**src/rtl/mem_stage_if.sv**
```systemverilog
// mem_stage_if: EX/MEM inputs, data-bus handshake, writeback and fault signals of the memory stage.
// bus_err exists only when MEM_STAGE_BUS_ERR_EN is defined.
interface mem_stage_if #(parameter int WordSize = 32);
  logic                ex_valid;
  logic                ex_load;
  logic                ex_store;
  logic [4:0]          ex_rdn;
  logic [WordSize-1:0] ex_alu_out;
  logic [WordSize-1:0] ex_mem_data;
  logic                stall;
  logic                bus_req;
  logic                bus_we;
  logic [WordSize-1:0] bus_addr;
  logic [WordSize-1:0] bus_wdata;
  logic                bus_ack;
  logic [WordSize-1:0] bus_rdata;
`ifdef MEM_STAGE_BUS_ERR_EN
  logic                bus_err;
`endif
  logic                wb_valid;
  logic [4:0]          wb_rdn;
  logic [WordSize-1:0] wb_data;
  logic                fault;
  logic                fault_clr;

  modport master (
    input  ex_valid, ex_load, ex_store, ex_rdn, ex_alu_out, ex_mem_data,
    input  bus_ack, bus_rdata, fault_clr,
`ifdef MEM_STAGE_BUS_ERR_EN
    input  bus_err,
`endif
    output stall, bus_req, bus_we, bus_addr, bus_wdata,
    output wb_valid, wb_rdn, wb_data, fault
  );

  modport slave (
    output ex_valid, ex_load, ex_store, ex_rdn, ex_alu_out, ex_mem_data,
    output bus_ack, bus_rdata, fault_clr,
`ifdef MEM_STAGE_BUS_ERR_EN
    output bus_err,
`endif
    input  stall, bus_req, bus_we, bus_addr, bus_wdata,
    input  wb_valid, wb_rdn, wb_data, fault
  );
endinterface

```
**src/rtl/mem_stage_ctrl.sv**
```systemverilog
// mem_stage_ctrl: sequences the EX/MEM memory op onto a single-outstanding req/ack bus, stalls upstream, times out into a sticky fault.
// Optional MEM_STAGE_BUS_ERR_EN: bus_ack with bus_err faults instead of completing.
module mem_stage_ctrl #(
  parameter int WordSize      = 32,
  parameter int TimeoutCycles = 16
) (
  input logic          clk,
  input logic          rst,
  mem_stage_if.master  m
);
  localparam int CW = $clog2(TimeoutCycles) + 1;

  typedef enum logic [1:0] {IDLE, BUSY, FAULT} state_e;

  state_e              state_q;
  logic [CW-1:0]       cnt_q;
  logic                load_q;
  logic [4:0]          rdn_q;
  logic                bus_we_q;
  logic [WordSize-1:0] bus_addr_q;
  logic [WordSize-1:0] bus_wdata_q;
  logic                wb_valid_q;
  logic [4:0]          wb_rdn_q;
  logic [WordSize-1:0] wb_data_q;
  logic                mem_op;
  logic                err_ack;
  logic                ok_ack;
  logic                tmo;

  assign mem_op = m.ex_valid & (m.ex_load | m.ex_store);
`ifdef MEM_STAGE_BUS_ERR_EN
  assign err_ack = m.bus_ack & m.bus_err;
`else
  assign err_ack = 1'b0;
`endif
  assign ok_ack = m.bus_ack & ~err_ack;
  assign tmo    = cnt_q == CW'(TimeoutCycles - 1);

  // bus_req and fault decode straight from the state register so they never glitch
  assign m.bus_req   = state_q == BUSY;
  assign m.fault     = state_q == FAULT;
  assign m.bus_we    = bus_we_q;
  assign m.bus_addr  = bus_addr_q;
  assign m.bus_wdata = bus_wdata_q;
  assign m.wb_valid  = wb_valid_q;
  assign m.wb_rdn    = wb_rdn_q;
  assign m.wb_data   = wb_data_q;

  always_comb
    m.stall = state_q == IDLE ? mem_op :
              state_q == BUSY ? ~ok_ack : ~m.fault_clr;

  always_ff @(posedge clk or posedge rst) begin
    if (rst) begin
      state_q     <= IDLE;
      cnt_q       <= '0;
      load_q      <= 1'b0;
      rdn_q       <= '0;
      bus_we_q    <= 1'b0;
      bus_addr_q  <= '0;
      bus_wdata_q <= '0;
      wb_valid_q  <= 1'b0;
      wb_rdn_q    <= '0;
      wb_data_q   <= '0;
    end else begin
      wb_valid_q <= 1'b0;
      case (state_q)
        IDLE:
          if (mem_op) begin
            state_q     <= BUSY;
            cnt_q       <= '0;
            bus_addr_q  <= m.ex_alu_out;
            bus_wdata_q <= m.ex_mem_data;
            bus_we_q    <= ~m.ex_load;
            load_q      <= m.ex_load;
            rdn_q       <= m.ex_rdn;
          end else if (m.ex_valid) begin
            wb_valid_q <= 1'b1;
            wb_rdn_q   <= m.ex_rdn;
            wb_data_q  <= m.ex_alu_out;
          end
        BUSY:
          if (ok_ack) begin
            state_q    <= IDLE;
            wb_valid_q <= load_q;
            if (load_q) begin
              wb_rdn_q  <= rdn_q;
              wb_data_q <= m.bus_rdata;
            end
          end else if (err_ack || tmo) begin
            state_q <= FAULT;
          end else begin
            cnt_q <= cnt_q + 1'b1;
          end
        FAULT:
          if (m.fault_clr) state_q <= IDLE;
        default:
          state_q <= IDLE;
      endcase
    end
  end
endmodule
```
**src/flat_wrapper.sv**
```systemverilog
// flat-port wrapper written by rule: the top's interface ports become plain ports
module mem_stage_ctrl_flat 
#(
  parameter int WordSize      = 32,
  parameter int TimeoutCycles = 16
)
  (clk, rst, m_ex_valid, m_ex_load, m_ex_store, m_ex_rdn, m_ex_alu_out, m_ex_mem_data, m_bus_ack, m_bus_rdata, m_fault_clr, m_stall, m_bus_req, m_bus_we, m_bus_addr, m_bus_wdata, m_wb_valid, m_wb_rdn, m_wb_data, m_fault);
  mem_stage_if #(.WordSize(WordSize)) m_i ();
  input logic clk;
  input logic rst;
  input wire logic [$bits(m_i.ex_valid)-1:0] m_ex_valid;
  input wire logic [$bits(m_i.ex_load)-1:0] m_ex_load;
  input wire logic [$bits(m_i.ex_store)-1:0] m_ex_store;
  input wire logic [$bits(m_i.ex_rdn)-1:0] m_ex_rdn;
  input wire logic [$bits(m_i.ex_alu_out)-1:0] m_ex_alu_out;
  input wire logic [$bits(m_i.ex_mem_data)-1:0] m_ex_mem_data;
  input wire logic [$bits(m_i.bus_ack)-1:0] m_bus_ack;
  input wire logic [$bits(m_i.bus_rdata)-1:0] m_bus_rdata;
  input wire logic [$bits(m_i.fault_clr)-1:0] m_fault_clr;
  output wire logic [$bits(m_i.stall)-1:0] m_stall;
  output wire logic [$bits(m_i.bus_req)-1:0] m_bus_req;
  output wire logic [$bits(m_i.bus_we)-1:0] m_bus_we;
  output wire logic [$bits(m_i.bus_addr)-1:0] m_bus_addr;
  output wire logic [$bits(m_i.bus_wdata)-1:0] m_bus_wdata;
  output wire logic [$bits(m_i.wb_valid)-1:0] m_wb_valid;
  output wire logic [$bits(m_i.wb_rdn)-1:0] m_wb_rdn;
  output wire logic [$bits(m_i.wb_data)-1:0] m_wb_data;
  output wire logic [$bits(m_i.fault)-1:0] m_fault;
  assign m_i.ex_valid = m_ex_valid;
  assign m_i.ex_load = m_ex_load;
  assign m_i.ex_store = m_ex_store;
  assign m_i.ex_rdn = m_ex_rdn;
  assign m_i.ex_alu_out = m_ex_alu_out;
  assign m_i.ex_mem_data = m_ex_mem_data;
  assign m_i.bus_ack = m_bus_ack;
  assign m_i.bus_rdata = m_bus_rdata;
  assign m_i.fault_clr = m_fault_clr;
  assign m_stall = m_i.stall;
  assign m_bus_req = m_i.bus_req;
  assign m_bus_we = m_i.bus_we;
  assign m_bus_addr = m_i.bus_addr;
  assign m_bus_wdata = m_i.bus_wdata;
  assign m_wb_valid = m_i.wb_valid;
  assign m_wb_rdn = m_i.wb_rdn;
  assign m_wb_data = m_i.wb_data;
  assign m_fault = m_i.fault;
  mem_stage_ctrl #(.WordSize(WordSize), .TimeoutCycles(TimeoutCycles)) u_core (.clk(clk), .rst(rst), .m(m_i));
endmodule
```
**config.mk**
```make
export PLATFORM = asap7
export DESIGN_NAME = mem_stage_ctrl_flat
export DESIGN_NICKNAME = d
export VERILOG_FILES = /design/src/rtl/mem_stage_if.sv /design/src/rtl/mem_stage_ctrl.sv /design/src/flat_wrapper.sv
export SDC_FILE = /design/constraint.sdc
export NUM_CORES = 1
export LEC_CHECK = 0
export BUFFER_PORTS_ARGS = -buffer_cell BUFx2_ASAP7_75t_R
export CAP_MARGIN = 20
export CORE_MARGIN = 2.5
export CORE_UTILIZATION = 40
export CORNER = TC
export CTS_BUF_LIST = BUFx8_ASAP7_75t_R
export DETAILED_ROUTE_END_ITERATION = 10
export PLACE_DENSITY = 0.66
export SYNTH_ARGS = -nofsm -noshare
export SYNTH_HDL_FRONTEND = slang
export SYNTH_SLANG_ARGS = --single-unit
```
**constraint.sdc**
```tcl
# times in ps, capacitances in fF
create_clock -name clk -period 690 [get_ports clk]
set_input_delay 138 -clock clk [delete_from_list [all_inputs] [get_ports clk]]
set_output_delay 138 -clock clk [all_outputs]
set_load 0.5 [all_outputs]
```
# Word-level counts from Yosys, hierarchy flattened
# Cells that the tools add are included.
# totals
register_bits	116
out_inout_bits	106
wordCells	59
# classes
add_sub_neg	1
eq_ne	12
n_mux	25
bitwise	5
reduce_logical	6
# ops
op	count
two-way mux 32 bit	4
case mux 32 bit (2 select lines)	1
two-way mux 5 bit	7
case mux 5 bit (2 select lines)	2
!= test 2 bit, second input constant	6
two-way mux 2 bit	4
case mux 2 bit (3 select lines)	1
adder 5 x 1 -> 5 bit, second input constant	1
equality test 5 x 4 -> 1 bit, second input constant	1
two-way mux 1 bit	5
AND reduction 5 bit	1
!= test 2 x 1 -> 1 bit, second input constant	2
AND reduction 4 bit	1
!= test 3 x 2 -> 1 bit, second input constant	1
NOT 1 bit	3
AND reduction 3 bit	1
equality test 2 x 1 -> 1 bit, second input constant	1
equality test 2 bit, second input constant	1
zero test 2 bit	1
case mux 1 bit (2 select lines)	1
AND reduction 2 bit	1
nonzero test 2 bit	1
AND 1 bit	1
bitwise OR 1 bit	1

# Depth between registers and ports, before layout
# Gate-level depths: netlist (run 1).
# depth
ltp_word	4
mapped_depth	7
mapped_depth_nobuf	5

# Worst setup path after synthesis (run 1)
# OpenSTA, ideal clock, no wires.
# synth_path
path_kind	input to output
start	in m_ex_valid
end	out m_stall
arrival_ps	273.6
setup_slack_ps	278.4
path_stages	5
n_path_buf	1
cell_sequence	AND3x4 > OAI21x1 > BUFx3 > OA211x2 > INVx2
# synth_between
elab_chain_len	2
# synth_lines
item	line	text
from (decl)	flat_wrapper.sv:11	input wire logic [$bits(m_i.ex_valid)-1:0] m_ex_valid;
AND 1 bit	mem_stage_ctrl.sv:30	assign mem_op = m.ex_valid & (m.ex_load | m.ex_store);
two-way mux 1 bit	mem_stage_ctrl.sv:50	m.stall = state_q == IDLE ? mem_op :
to (decl)	flat_wrapper.sv:20	output wire logic [$bits(m_i.stall)-1:0] m_stall;
# Every way passes these cells.

# Worst setup path in the final report (run 1)
# layout_path
start	reg u_core.state_q[1]
end	out m_stall
# layout_between
elab_chain_len	3
word_cells_on_any_way	4
# layout_lines
item	line	text
from (decl)	mem_stage_ctrl.sv:15	state_e state_q;
from (signal assigned)	mem_stage_ctrl.sv:55	state_q <= IDLE;
from (signal assigned)	mem_stage_ctrl.sv:70	state_q <= BUSY;
from (signal assigned)	mem_stage_ctrl.sv:84	state_q <= IDLE;
equality test 2 x 1 -> 1 bit	mem_stage_ctrl.sv:51	state_q == BUSY ? ~ok_ack : ~m.fault_clr;
two-way mux 1 bit	mem_stage_ctrl.sv:51	
two-way mux 1 bit *	mem_stage_ctrl.sv:50	
# Mark *: on every way between the ends. The rest lies on a longest branch, timed or not.

==> results_dict.tcl, run 1 <==
set metrics [dict create \
    status "complete, no violations" \
    grt_max_degree 82 \
    m4_length_um 390 \
    ctsHoldBuffers 0 \
    grt_use_total_pct 7.26 \
    hold_path_startpoint "u_core.m.wb_rdn[2]" \
    ys_seq_elements 116 \
    clock-sinks 116 \
    fin_tns_setup_ps 0 \
    final_max_slew_viol_count 0 \
    r2r_start "u_core.state_q[1]" \
    vdd_ir_drop_max_mv 1.82 \
    yosys.area.top_type_share_pct 52.2 \
    stdcell_count 1032 \
    fin_ws_ps 153 \
    dr_wl_m3_um 915 \
    wl_um 2340 \
    min_period_over_period_pct 77.8 \
    maxCapViolCount 0 \
    grt_pass1_wl_um 3460 \
    synth_top_cell_by_area "DFFASRHQNx1" \
    r2r_cells 4 \
    die_h_um 19.5 \
    ys_types 28 \
    powerDensity_nw_per_um2 6660 \
    arrival_ps 399 \
    seq_area_frac_synth_pct 52.2 \
    cts_buffer_depth 2 \
    crit_fanout 21 \
    grt_pass1_vias 5861 \
    port_buffers 213 \
    layout_commonest_cell "BUFx2" \
    synth_area_leaders "DFFASRHQNx1 52%, OA21x2 13%, OR2x2 6.8%, INVx1 6.1%, AO21x1 4.8%" \
    cts_tree "done" \
    drt_first_pass_iters 5 \
    dp_hpwl_um 1730 \
    avgSynthCellArea_sq_um 0.139 \
    cts_buffers 17 \
    critPathLaunch "u_core.state_q[1]" \
    hold_viol 0 \
    yosys_warnings 1 \
    drc 0 \
    wire_per_inst_um 2.26 \
    io_pins 214 \
    skew_ps 4.78 \
    r2r_slack_ps 255 \
    dp_worst_setup_slack_ps 224 \
    crit_path_start_kind "register" \
    rows 52 \
    synth_area_sq_um 84.2 \
    critPathKind "reg2out" \
    postRouteAntennaNets 0 \
    routedLengthm2_um 865 \
    power_mw 0.726 \
    fmax_mhz 1860 \
    post_cts.repair.setup_buffers 0 \
    cp.required_ps 552 \
    path_clk_slew_ps 15 \
    postSynthCellCount 605 \
    cts.htree.levels 4 \
    die_area_sq_um 381 \
    worstReg2RegEnd "u_core.m.wb_data[18]" \
    dp_cells 1000 \
    drive_gt1_share_pct 47.3 \
    nets 1023 \
    setup_viol 0 \
    max-slew-margin-rel_pct 28.4 \
    gp_congestion 0.534 \
    final_cell_mix "213 x BUFx2, 117 x INVx1, 116 x DFFASRHQNx1, 116 x TIEHIx1, 108 x OA21x2" \
    fp.dieW_um 19.5 \
    fin_hold_ws_ps 69.5 \
    worstSetupEndpoint "m_stall" \
    hold_class "reg2reg" \
    grt.overflow.total 0 \
    worstSetupEndpointType "output pin" \
    cts_root_buf "BUFx8" \
    start_util_pct 41.6 \
    routed_via_density 6.32 \
    cts-resized-gates 0 \
    diodes 0 \
    drtIter0Drc 220 \
    fp.coreArea_sq_um 202 \
    rsz0062_at_grt "false" \
    syn2layout_area_growth_pct 29.3 \
    route.vias.total 6525 \
    worstMarginPinSlew_ps 229 \
    min_period_ps 537 \
    power_leakage_nw 76.1 \
    worstSkewPairLatency_ps 63 \
]
## how the worst min path moves through the flow
stage	end	slack [ps]	cells past startpoint
global route	u_core.m.wb_rdn[0]	71	2
finish	u_core.m.wb_rdn[2]	70	2
detailed placement	u_core.m.wb_rdn[0]	70	2
floorplan	u_core.cnt_q[3]	66	1
CTS	u_core.m.wb_rdn[0]	70	2
global placement	u_core.m.wb_rdn[1]	70	2
## cell families after synthesis
kind of cell / synth area share [%]
simple gates: 16.7
other cells: 0.0519
compound gates: 20.3
flops: 52.2
buf+inv: 10.8
## report_power, final
part           switching [mW]  internal, mW  total (mW)
logic                   0.114         0.145       0.259
clock network          0.0843         0.100       0.184
registers              0.0185         0.264       0.283
total                   0.217         0.509       0.726
## cells in the mapped netlist
master and n:
AND4x2 1, AND2x2 1, INVx3 1, NOR2x1 1, AND3x4 1, NOR2x2 1
AOI21x1 1, BUFx6f 7, BUFx4f 2, OAI21x1 2, NAND2x1 11, AOI211x1 4
TIEHIx1 1, OR3x1 40, BUFx3 7, BUFx2 26, OA211x2 7, DFFASRHQNx1 116
OR2x2 65, AND3x1 33, AOI221x1 1, OA21x2 108, NAND2x2 1, AO21x1 46
AND3x2 1, INVx2 1, INVx1 118, OR4x1 1
## flip-flops by register name (all words and copies together), names as in the netlist, 2 cells and up
name	count
u_core.m.bus_wdata	32
u_core.m.wb_data	32
u_core.state_q	2
u_core.rdn_q	5
u_core.m.bus_addr	32
u_core.cnt_q	5
u_core.m.wb_rdn	5
## cell type report
class                      count  area [sq um]
fill                        1164          93.5
sequential                   116          44.0
multi-input combinational    326          31.1
timing repair buffer         218          16.0
inverter                     120          5.32
tie                          116          5.07
clock buffer                  19          3.32
tap                          104          3.03
clock inverter                13          1.01
## worst max-delay path, cell delays in order, from the launching register on
cell	delay (ps)
DFFASRHQNx1	124
INVx1	58
OR3x1	67
OA211x2	56
INVx2	9
BUFx2	18
## per-stage QoR
step / util, % / instance area, sq um
final: 53.8 / 109
after detailed placement: 51.7 / 105
after floorplan: - / 89.2
after global routing: 53.8 / 109
after global placement: 51.7 / 105
after CTS: 53.8 / 109
## layer usage
layer  track usage (%)  up-vias  share of wire, %
M1                   -     2428                 -
M4                5.82      120                17
M6                   0        0                 0
M3                11.7      473                39
M7                   0        -                 0
M5                3.46        0               7.0
M2                15.4     3504                37
Note: power is estimated with default switching activity, not from simulation.
==> run 2: changes to the inputs <==
--- a/config.mk
+++ b/config.mk
@@ -5,6 +5,7 @@
 export SDC_FILE = /design/constraint.sdc
 export NUM_CORES = 1
 export LEC_CHECK = 0
+export ABC_AREA = 1
 export BUFFER_PORTS_ARGS = -buffer_cell BUFx2_ASAP7_75t_R
 export CAP_MARGIN = 20
 export CORE_MARGIN = 2.5
@@ -12,7 +13,7 @@
 export CORNER = TC
 export CTS_BUF_LIST = BUFx8_ASAP7_75t_R
 export DETAILED_ROUTE_END_ITERATION = 10
-export PLACE_DENSITY = 0.66
+export PLACE_DENSITY = 0.68
 export SYNTH_ARGS = -nofsm -noshare
 export SYNTH_HDL_FRONTEND = slang
 export SYNTH_SLANG_ARGS = --single-unit
==> constraint.sdc (replaced) <==
# times in ps, capacitances in fF
create_clock -name clk -period 490 [get_ports clk]
set_input_delay 98 -clock clk [delete_from_list [all_inputs] [get_ports clk]]
set_output_delay 98 -clock clk [all_outputs]
set_load 0.5 [all_outputs]
==> run 2 against run 1 <==
Synthesized cell count increased by 0.99%; critical endpoint unchanged; worst hold slack worse by 21 ps; final cell count up 1.5%; non-clock buffer count up 2; critical path depth rose by 2; total power grew 110%; sequential cell count did not move; routed wire length fell by 2.8%; critical path type unchanged; final area rose by 4.4%; combinational power rose to 2.6 times the previous value.
==> results_dict.tcl, run 2 <==
set metrics [dict create \
    rsz0062_at_grt "false" \
    synth_top_cell_by_area "DFFASRHQNx1" \
    cts-resized-gates 0 \
    async_reset_ff_share_pct 100 \
    final_cell_mix "213 x BUFx2, 116 x DFFASRHQNx1, 116 x TIEHIx1, 114 x INVx1, 107 x AO21x1" \
    synth_commonest_cells "116 x DFFASRHQNx1, 115 x INVx1, 107 x AO21x1, 81 x NOR2x1, 78 x OAI21x1" \
    seq_area_frac_synth_pct 49.0 \
    critical-path-max-stage-delay_ps 61 \
    cp.required_ps 392 \
    clock-sinks 116 \
    fill_cells 1205 \
    ys_types 22 \
    powerDensity_nw_per_um2 13100 \
    path_delay_family "buffers and inverters" \
    layout_commonest_cell "BUFx2" \
    fp.coreArea_sq_um 217 \
    fmax_mhz 2630 \
    avgSynthCellArea_sq_um 0.147 \
    postSynthCellCount 611 \
    path_buf_inv 3 \
    cts_tree "done" \
    nets 1034 \
    ys_seq_elements 116 \
    fin_tns_setup_ps 0 \
    crit_fanout 21 \
    swShare_pct 37.8 \
    critPathKind "reg2out" \
    drc 0 \
    placed_cell_area_sq_um 109 \
    power.switching_mw 0.565 \
    power_leakage_nw 70.2 \
    ctsHoldBuffers 0 \
    crit_path_start_kind "register" \
    path_clk_slew_ps 17 \
    slowest_stage "DFFASRHQNx1" \
    multi_input_area_sq_um 35.3 \
    start_util_pct 41.3 \
    synth_area_leaders "DFFASRHQNx1 49%, AO21x1 10%, OAI21x1 10%, NOR2x1 7.9%, NAND3x1 7.7%" \
    diodes 0 \
    fp.dieW_um 20.0 \
    internal-power_mw 0.929 \
    drt_first_pass_iters 4 \
    arrival_ps 282 \
    post_cts.repair.setup_buffers 0 \
    fin_hold_ws_ps 48.3 \
    hold_viol 0 \
    comb_power_share_pct 45.0 \
    port_buffers 213 \
    grt_pass1_wl_um 3430 \
    io_pins 214 \
    routed_via_density 6.06 \
    drive_gt1_share_pct 28.2 \
    yosys_warnings 1 \
    critPathLaunch "u_core.state_q[1]" \
    design_area_sq_um 114 \
    regArea_sq_um 44.0 \
    die_area_sq_um 399 \
    min_period_ps 380 \
    grt.overflow.total 0 \
    dp_cells 1015 \
    cts_buffers 17 \
    power.share.clock_pct 18.4 \
    status "complete, no violations" \
    worstSetupEndpointType "output pin" \
    syn2layout_area_growth_pct 26.7 \
    setup_viol 0 \
    yosys.area.top_type_share_pct 49.0 \
    maxCapViolCount 0 \
    hold_class "in2async" \
    die_h_um 20.0 \
    synth.most_common_cell "DFFASRHQNx1" \
    grt_pass1_vias 5926 \
    skew_ps 3.77 \
    ys.flop_type "DFFASRHQNx1" \
    vdd_ir_drop_max_mv 3.47 \
    max-slew-margin-rel_pct 19.7 \
    seq_power_share_pct 36.5 \
    cts_root_buf "BUFx8" \
    postRouteAntennaNets 0 \
    cts_buffer_depth 2 \
    dp_hpwl_um 1710 \
    crit_chain "BUFx3 -> AND2x4 -> INVx2 -> NOR2x2 -> NOR2x1 -> OAI21x1 -> BUFx2" \
    stdcell_count 1047 \
    grt_max_degree 147 \
    min_period_over_period_pct 77.6 \
    cts.htree.levels 4 \
    synth_area_sq_um 89.7 \
    power_mw 1.49 \
    final_max_slew_viol_count 0 \
    worstMarginPinSlew_ps 257 \
    gp_congestion 0.535 \
    wl_um 2270 \
    drtIter0Drc 203 \
    rows 54 \
    worstSkewPairLatency_ps 62 \
    wire_per_inst_um 2.17 \
    route.vias.total 6348 \
    r2r_start "u_core.state_q[1]" \
    grt_use_total_pct 6.88 \
]
[run 2: worst paths after layout]
path / endpoint / slack, ps / cells past startpoint
hold / removal: u_core.m.bus_wdata[16] / 48 / 2
max in group asynchronous: u_core.m.wb_data[3] / 310 / 3
setup / recovery: m_stall / 110 / 7
hold reg to reg: u_core.load_q / 61 / 1
setup reg to reg: u_core.m.wb_data[2] / 136 / 6
min in group clk: u_core.m.bus_wdata[14] / 54 / 2
[run 2: area by class of cell]
type,instances,share of cell area [%]
tie cells,116,4.46
inverters,119,4.66
clock inverters,13,1.09
well taps,108,2.77
clock buffers,19,2.92
flip-flops and latches,116,38.7
multi-input cells,336,31.1
repair buffers,220,14.4
[run 2: cells by family after synthesis]
logic type | synth area share, %
buf+inv | 11.6
other cells | 0.0488
flops | 49.0
compound gates | 21.5
simple gates | 17.9
[run 2: power groups by stage]
stage / clock (mW) / combinational (mW) / sequential (mW)
final: 0.275 / 0.673 / 0.546
after global routing: 0.289 / 0.722 / 0.555
after CTS: 0.279 / 0.687 / 0.547
after detailed placement: 0 / 0.685 / 0.552
after global placement: 0 / 0.681 / 0.552
after floorplan: 0 / 0.506 / 0.546
[run 2: stage by stage]
step / setup WS [ps] / util [%]
CTS: 108 / 52.3
floorplan: 81.4 / -
global placement: 144 / 50.2
detailed placement: 142 / 50.2
finish: 110 / 52.3
global route: 96.6 / 52.3
[run 2: per-layer routing]
metal | vias up | GRT usage [%] | routed length [um]
M7 | - | 0 | 0
M6 | 2 | 0 | 0
M5 | 4 | 5.57 | 278
M4 | 151 | 4.15 | 260
M3 | 389 | 11.2 | 915
M2 | 3364 | 13.6 | 815
M1 | 2438 | - | -
==> run 3: changes to the inputs <==
==> constraint.sdc (replaced) <==
# times in ps, capacitances in fF
create_clock -name clk -period 330 [get_ports clk]
set_input_delay 66 -clock clk [delete_from_list [all_inputs] [get_ports clk]]
set_output_delay 66 -clock clk [all_outputs]
set_load 0.5 [all_outputs]
==> run 3 against run 2 <==
First-iteration DRC count decreased by 33%; sequential cell count stayed put; clock skew up 0.27 ps; routed wire length grew 1.3%; critical path depth decreased by 1; total power grew 48%.
==> results_dict.tcl, run 3 (same netlist as run 2, synthesis figures left out) <==
set metrics [dict create \
    max-slew-margin-rel_pct 42.9 \
    dp_hpwl_um 1770 \
    maxCapViolCount 0 \
    die_h_um 20.0 \
    gp_congestion 0.547 \
    placed_cell_area_sq_um 110 \
    wl_um 2300 \
    critical-path-max-stage-delay_ps 71 \
    status "complete, no violations" \
    fmax_mhz 3170 \
    route.vias.total 6365 \
    hold_viol 0 \
    cts_root_buf "BUFx8" \
    fill_cells 1207 \
    rsz0062_at_grt "false" \
    cts.htree.levels 4 \
    worstSkewPairLatency_ps 61 \
    power.switching_mw 0.821 \
    grt_pass1_vias 5910 \
    power_mw 2.21 \
    grt.overflow.total 0 \
    hold_class "in2reg" \
    fp.coreArea_sq_um 217 \
    dp_worst_setup_slack_ps 54.1 \
    worstSetupEndpointType "output pin" \
    swShare_pct 37.1 \
    postRouteAntennaNets 0 \
    slowest_stage "DFFASRHQNx1" \
    crit_fanout 4 \
    min_period_over_period_pct 95.5 \
    fin_tns_setup_ps 0 \
    grt_pass1_wl_um 3450 \
    crit_path_start_kind "register" \
    final_cell_mix "213 x BUFx2, 116 x DFFASRHQNx1, 116 x TIEHIx1, 115 x INVx1, 107 x AO21x1" \
    die_area_sq_um 399 \
    cp.required_ps 264 \
    seq_power_share_pct 36.7 \
    routed_via_density 6.03 \
    setup_viol 0 \
    drt_first_pass_iters 4 \
    crit_chain "AND2x4 -> INVx2 -> NOR2x2 -> NOR2x1 -> OAI21x1 -> BUFx2" \
    rows 54 \
    layout_commonest_cell "BUFx2" \
    port_buffers 213 \
    top_usage_layer "M2" \
    final_max_slew_viol_count 0 \
    grt_use_m2_pct 13.3 \
    io_pins 214 \
    diodes 0 \
    comb_power_share_pct 46.0 \
    worst-path-stages 6 \
    r2r_cells 6 \
    drc 0 \
    critPathKind "reg2out" \
    path_delay_family "flip-flops" \
    grt_util_m3_pct 11.6 \
    fp.dieW_um 20.0 \
    worstHoldPathCells 2 \
    grt_use_total_pct 6.90 \
    m4_usage_pct 3.92 \
    cts-resized-gates 0 \
    drive_gt1_share_pct 28.7 \
    cts_buffers 17 \
    skew_ps 4.03 \
    wire_per_inst_um 2.18 \
    design_area_sq_um 115 \
    drtIter0Drc 136 \
    cts_tree "done" \
    cts_buffer_depth 2 \
    ctsHoldBuffers 0 \
    syn2layout_area_growth_pct 27.7 \
    nets 1044 \
    power_leakage_nw 71.8 \
    internal-power_mw 1.39 \
    grt_max_degree 81 \
    power.share.clock_pct 17.3 \
    arrival_ps 249 \
    path_buf_inv 2 \
    start_util_pct 41.3 \
    clock-sinks 116 \
    worstMarginPinSlew_ps 183 \
    vdd_ir_drop_max_mv 4.71 \
    powerDensity_nw_per_um2 19300 \
    min_period_ps 315 \
    fin_ws_ps 14.9 \
    path_clk_slew_ps 16 \
]
-- run 3: changes by cell type in the layout (fill, tap and decap cells not counted), moves of 3 or more --
cell    change
INVx5       -4
INVx6       -3
BUFx3       +4
BUFx6f      +6
INVx2       +3
-- run 3: cell type report --
type                            count  area (sq um)  area share, %
Inverter                          119          5.29           4.62
Timing Repair Buffer              230          17.5           15.3
Tie cell                          116          5.07           4.43
Tap cell                          108          3.15           2.75
Clock inverter                     10         0.714          0.624
Sequential cell                   116          44.0           38.4
Clock buffer                       20          3.50           3.05
Multi-Input combinational cell    336          35.3           30.8
-- run 3: path summary, 6_finish.rpt --
kind | endpoint | from | slack [ps]
worst min register to register | u_core.load_q | u_core.load_q | 62
min in group asynchronous | u_core.m.bus_wdata[14] | rst | 29
max in group asynchronous | u_core.m.bus_addr[30] | rst | 206
worst max-delay path | m_stall | u_core.state_q[1] | 15
worst min-delay path | u_core.m.bus_wdata[16] | m_ex_mem_data[16] | 24
worst max register to register | u_core.m.bus_addr[2] | u_core.state_q[1] | 44
-- run 3: through the flow --
| step | cells | utilization, % | hold slack (ps) |
|---|---|---|---|
| after detailed placement | 1023 | 50.7 | 64.2 |
| final | 1055 | 52.7 | 23.6 |
| after global placement | 1023 | 50.7 | 61.9 |
| after floorplan | 726 | - | 56.9 |
| after global routing | 1055 | 52.7 | 19.3 |
| after CTS | 1055 | 52.7 | 20.8 |
-- run 3: metal layers --
layer  wire length, um  up-vias
M4                 267      170
M2                 786     3347
M7                   0        -
M6                   0        0
M3                 961      392
M1                   -     2456
M5                 283        0
-- run 3: timing repair --
action / 4_1_cts / 5_1_grt
cloned: 0 / 0
pin swaps: 0 / 1
endpoints found under the setup margin: 1 / 1
setup buffers: 2 / 0
endpoints found under the hold margin: 0 / 0
-- run 3: power by group through the flow --
stage | sequential [mW] | combinational (mW) | clock [mW]
floorplan | 0.809 | 0.751 | 0
global placement | 0.821 | 1.02 | 0
detailed placement | 0.822 | 1.03 | 0
CTS | 0.813 | 1.04 | 0.388
global route | 0.822 | 1.09 | 0.403
finish | 0.811 | 1.02 | 0.383
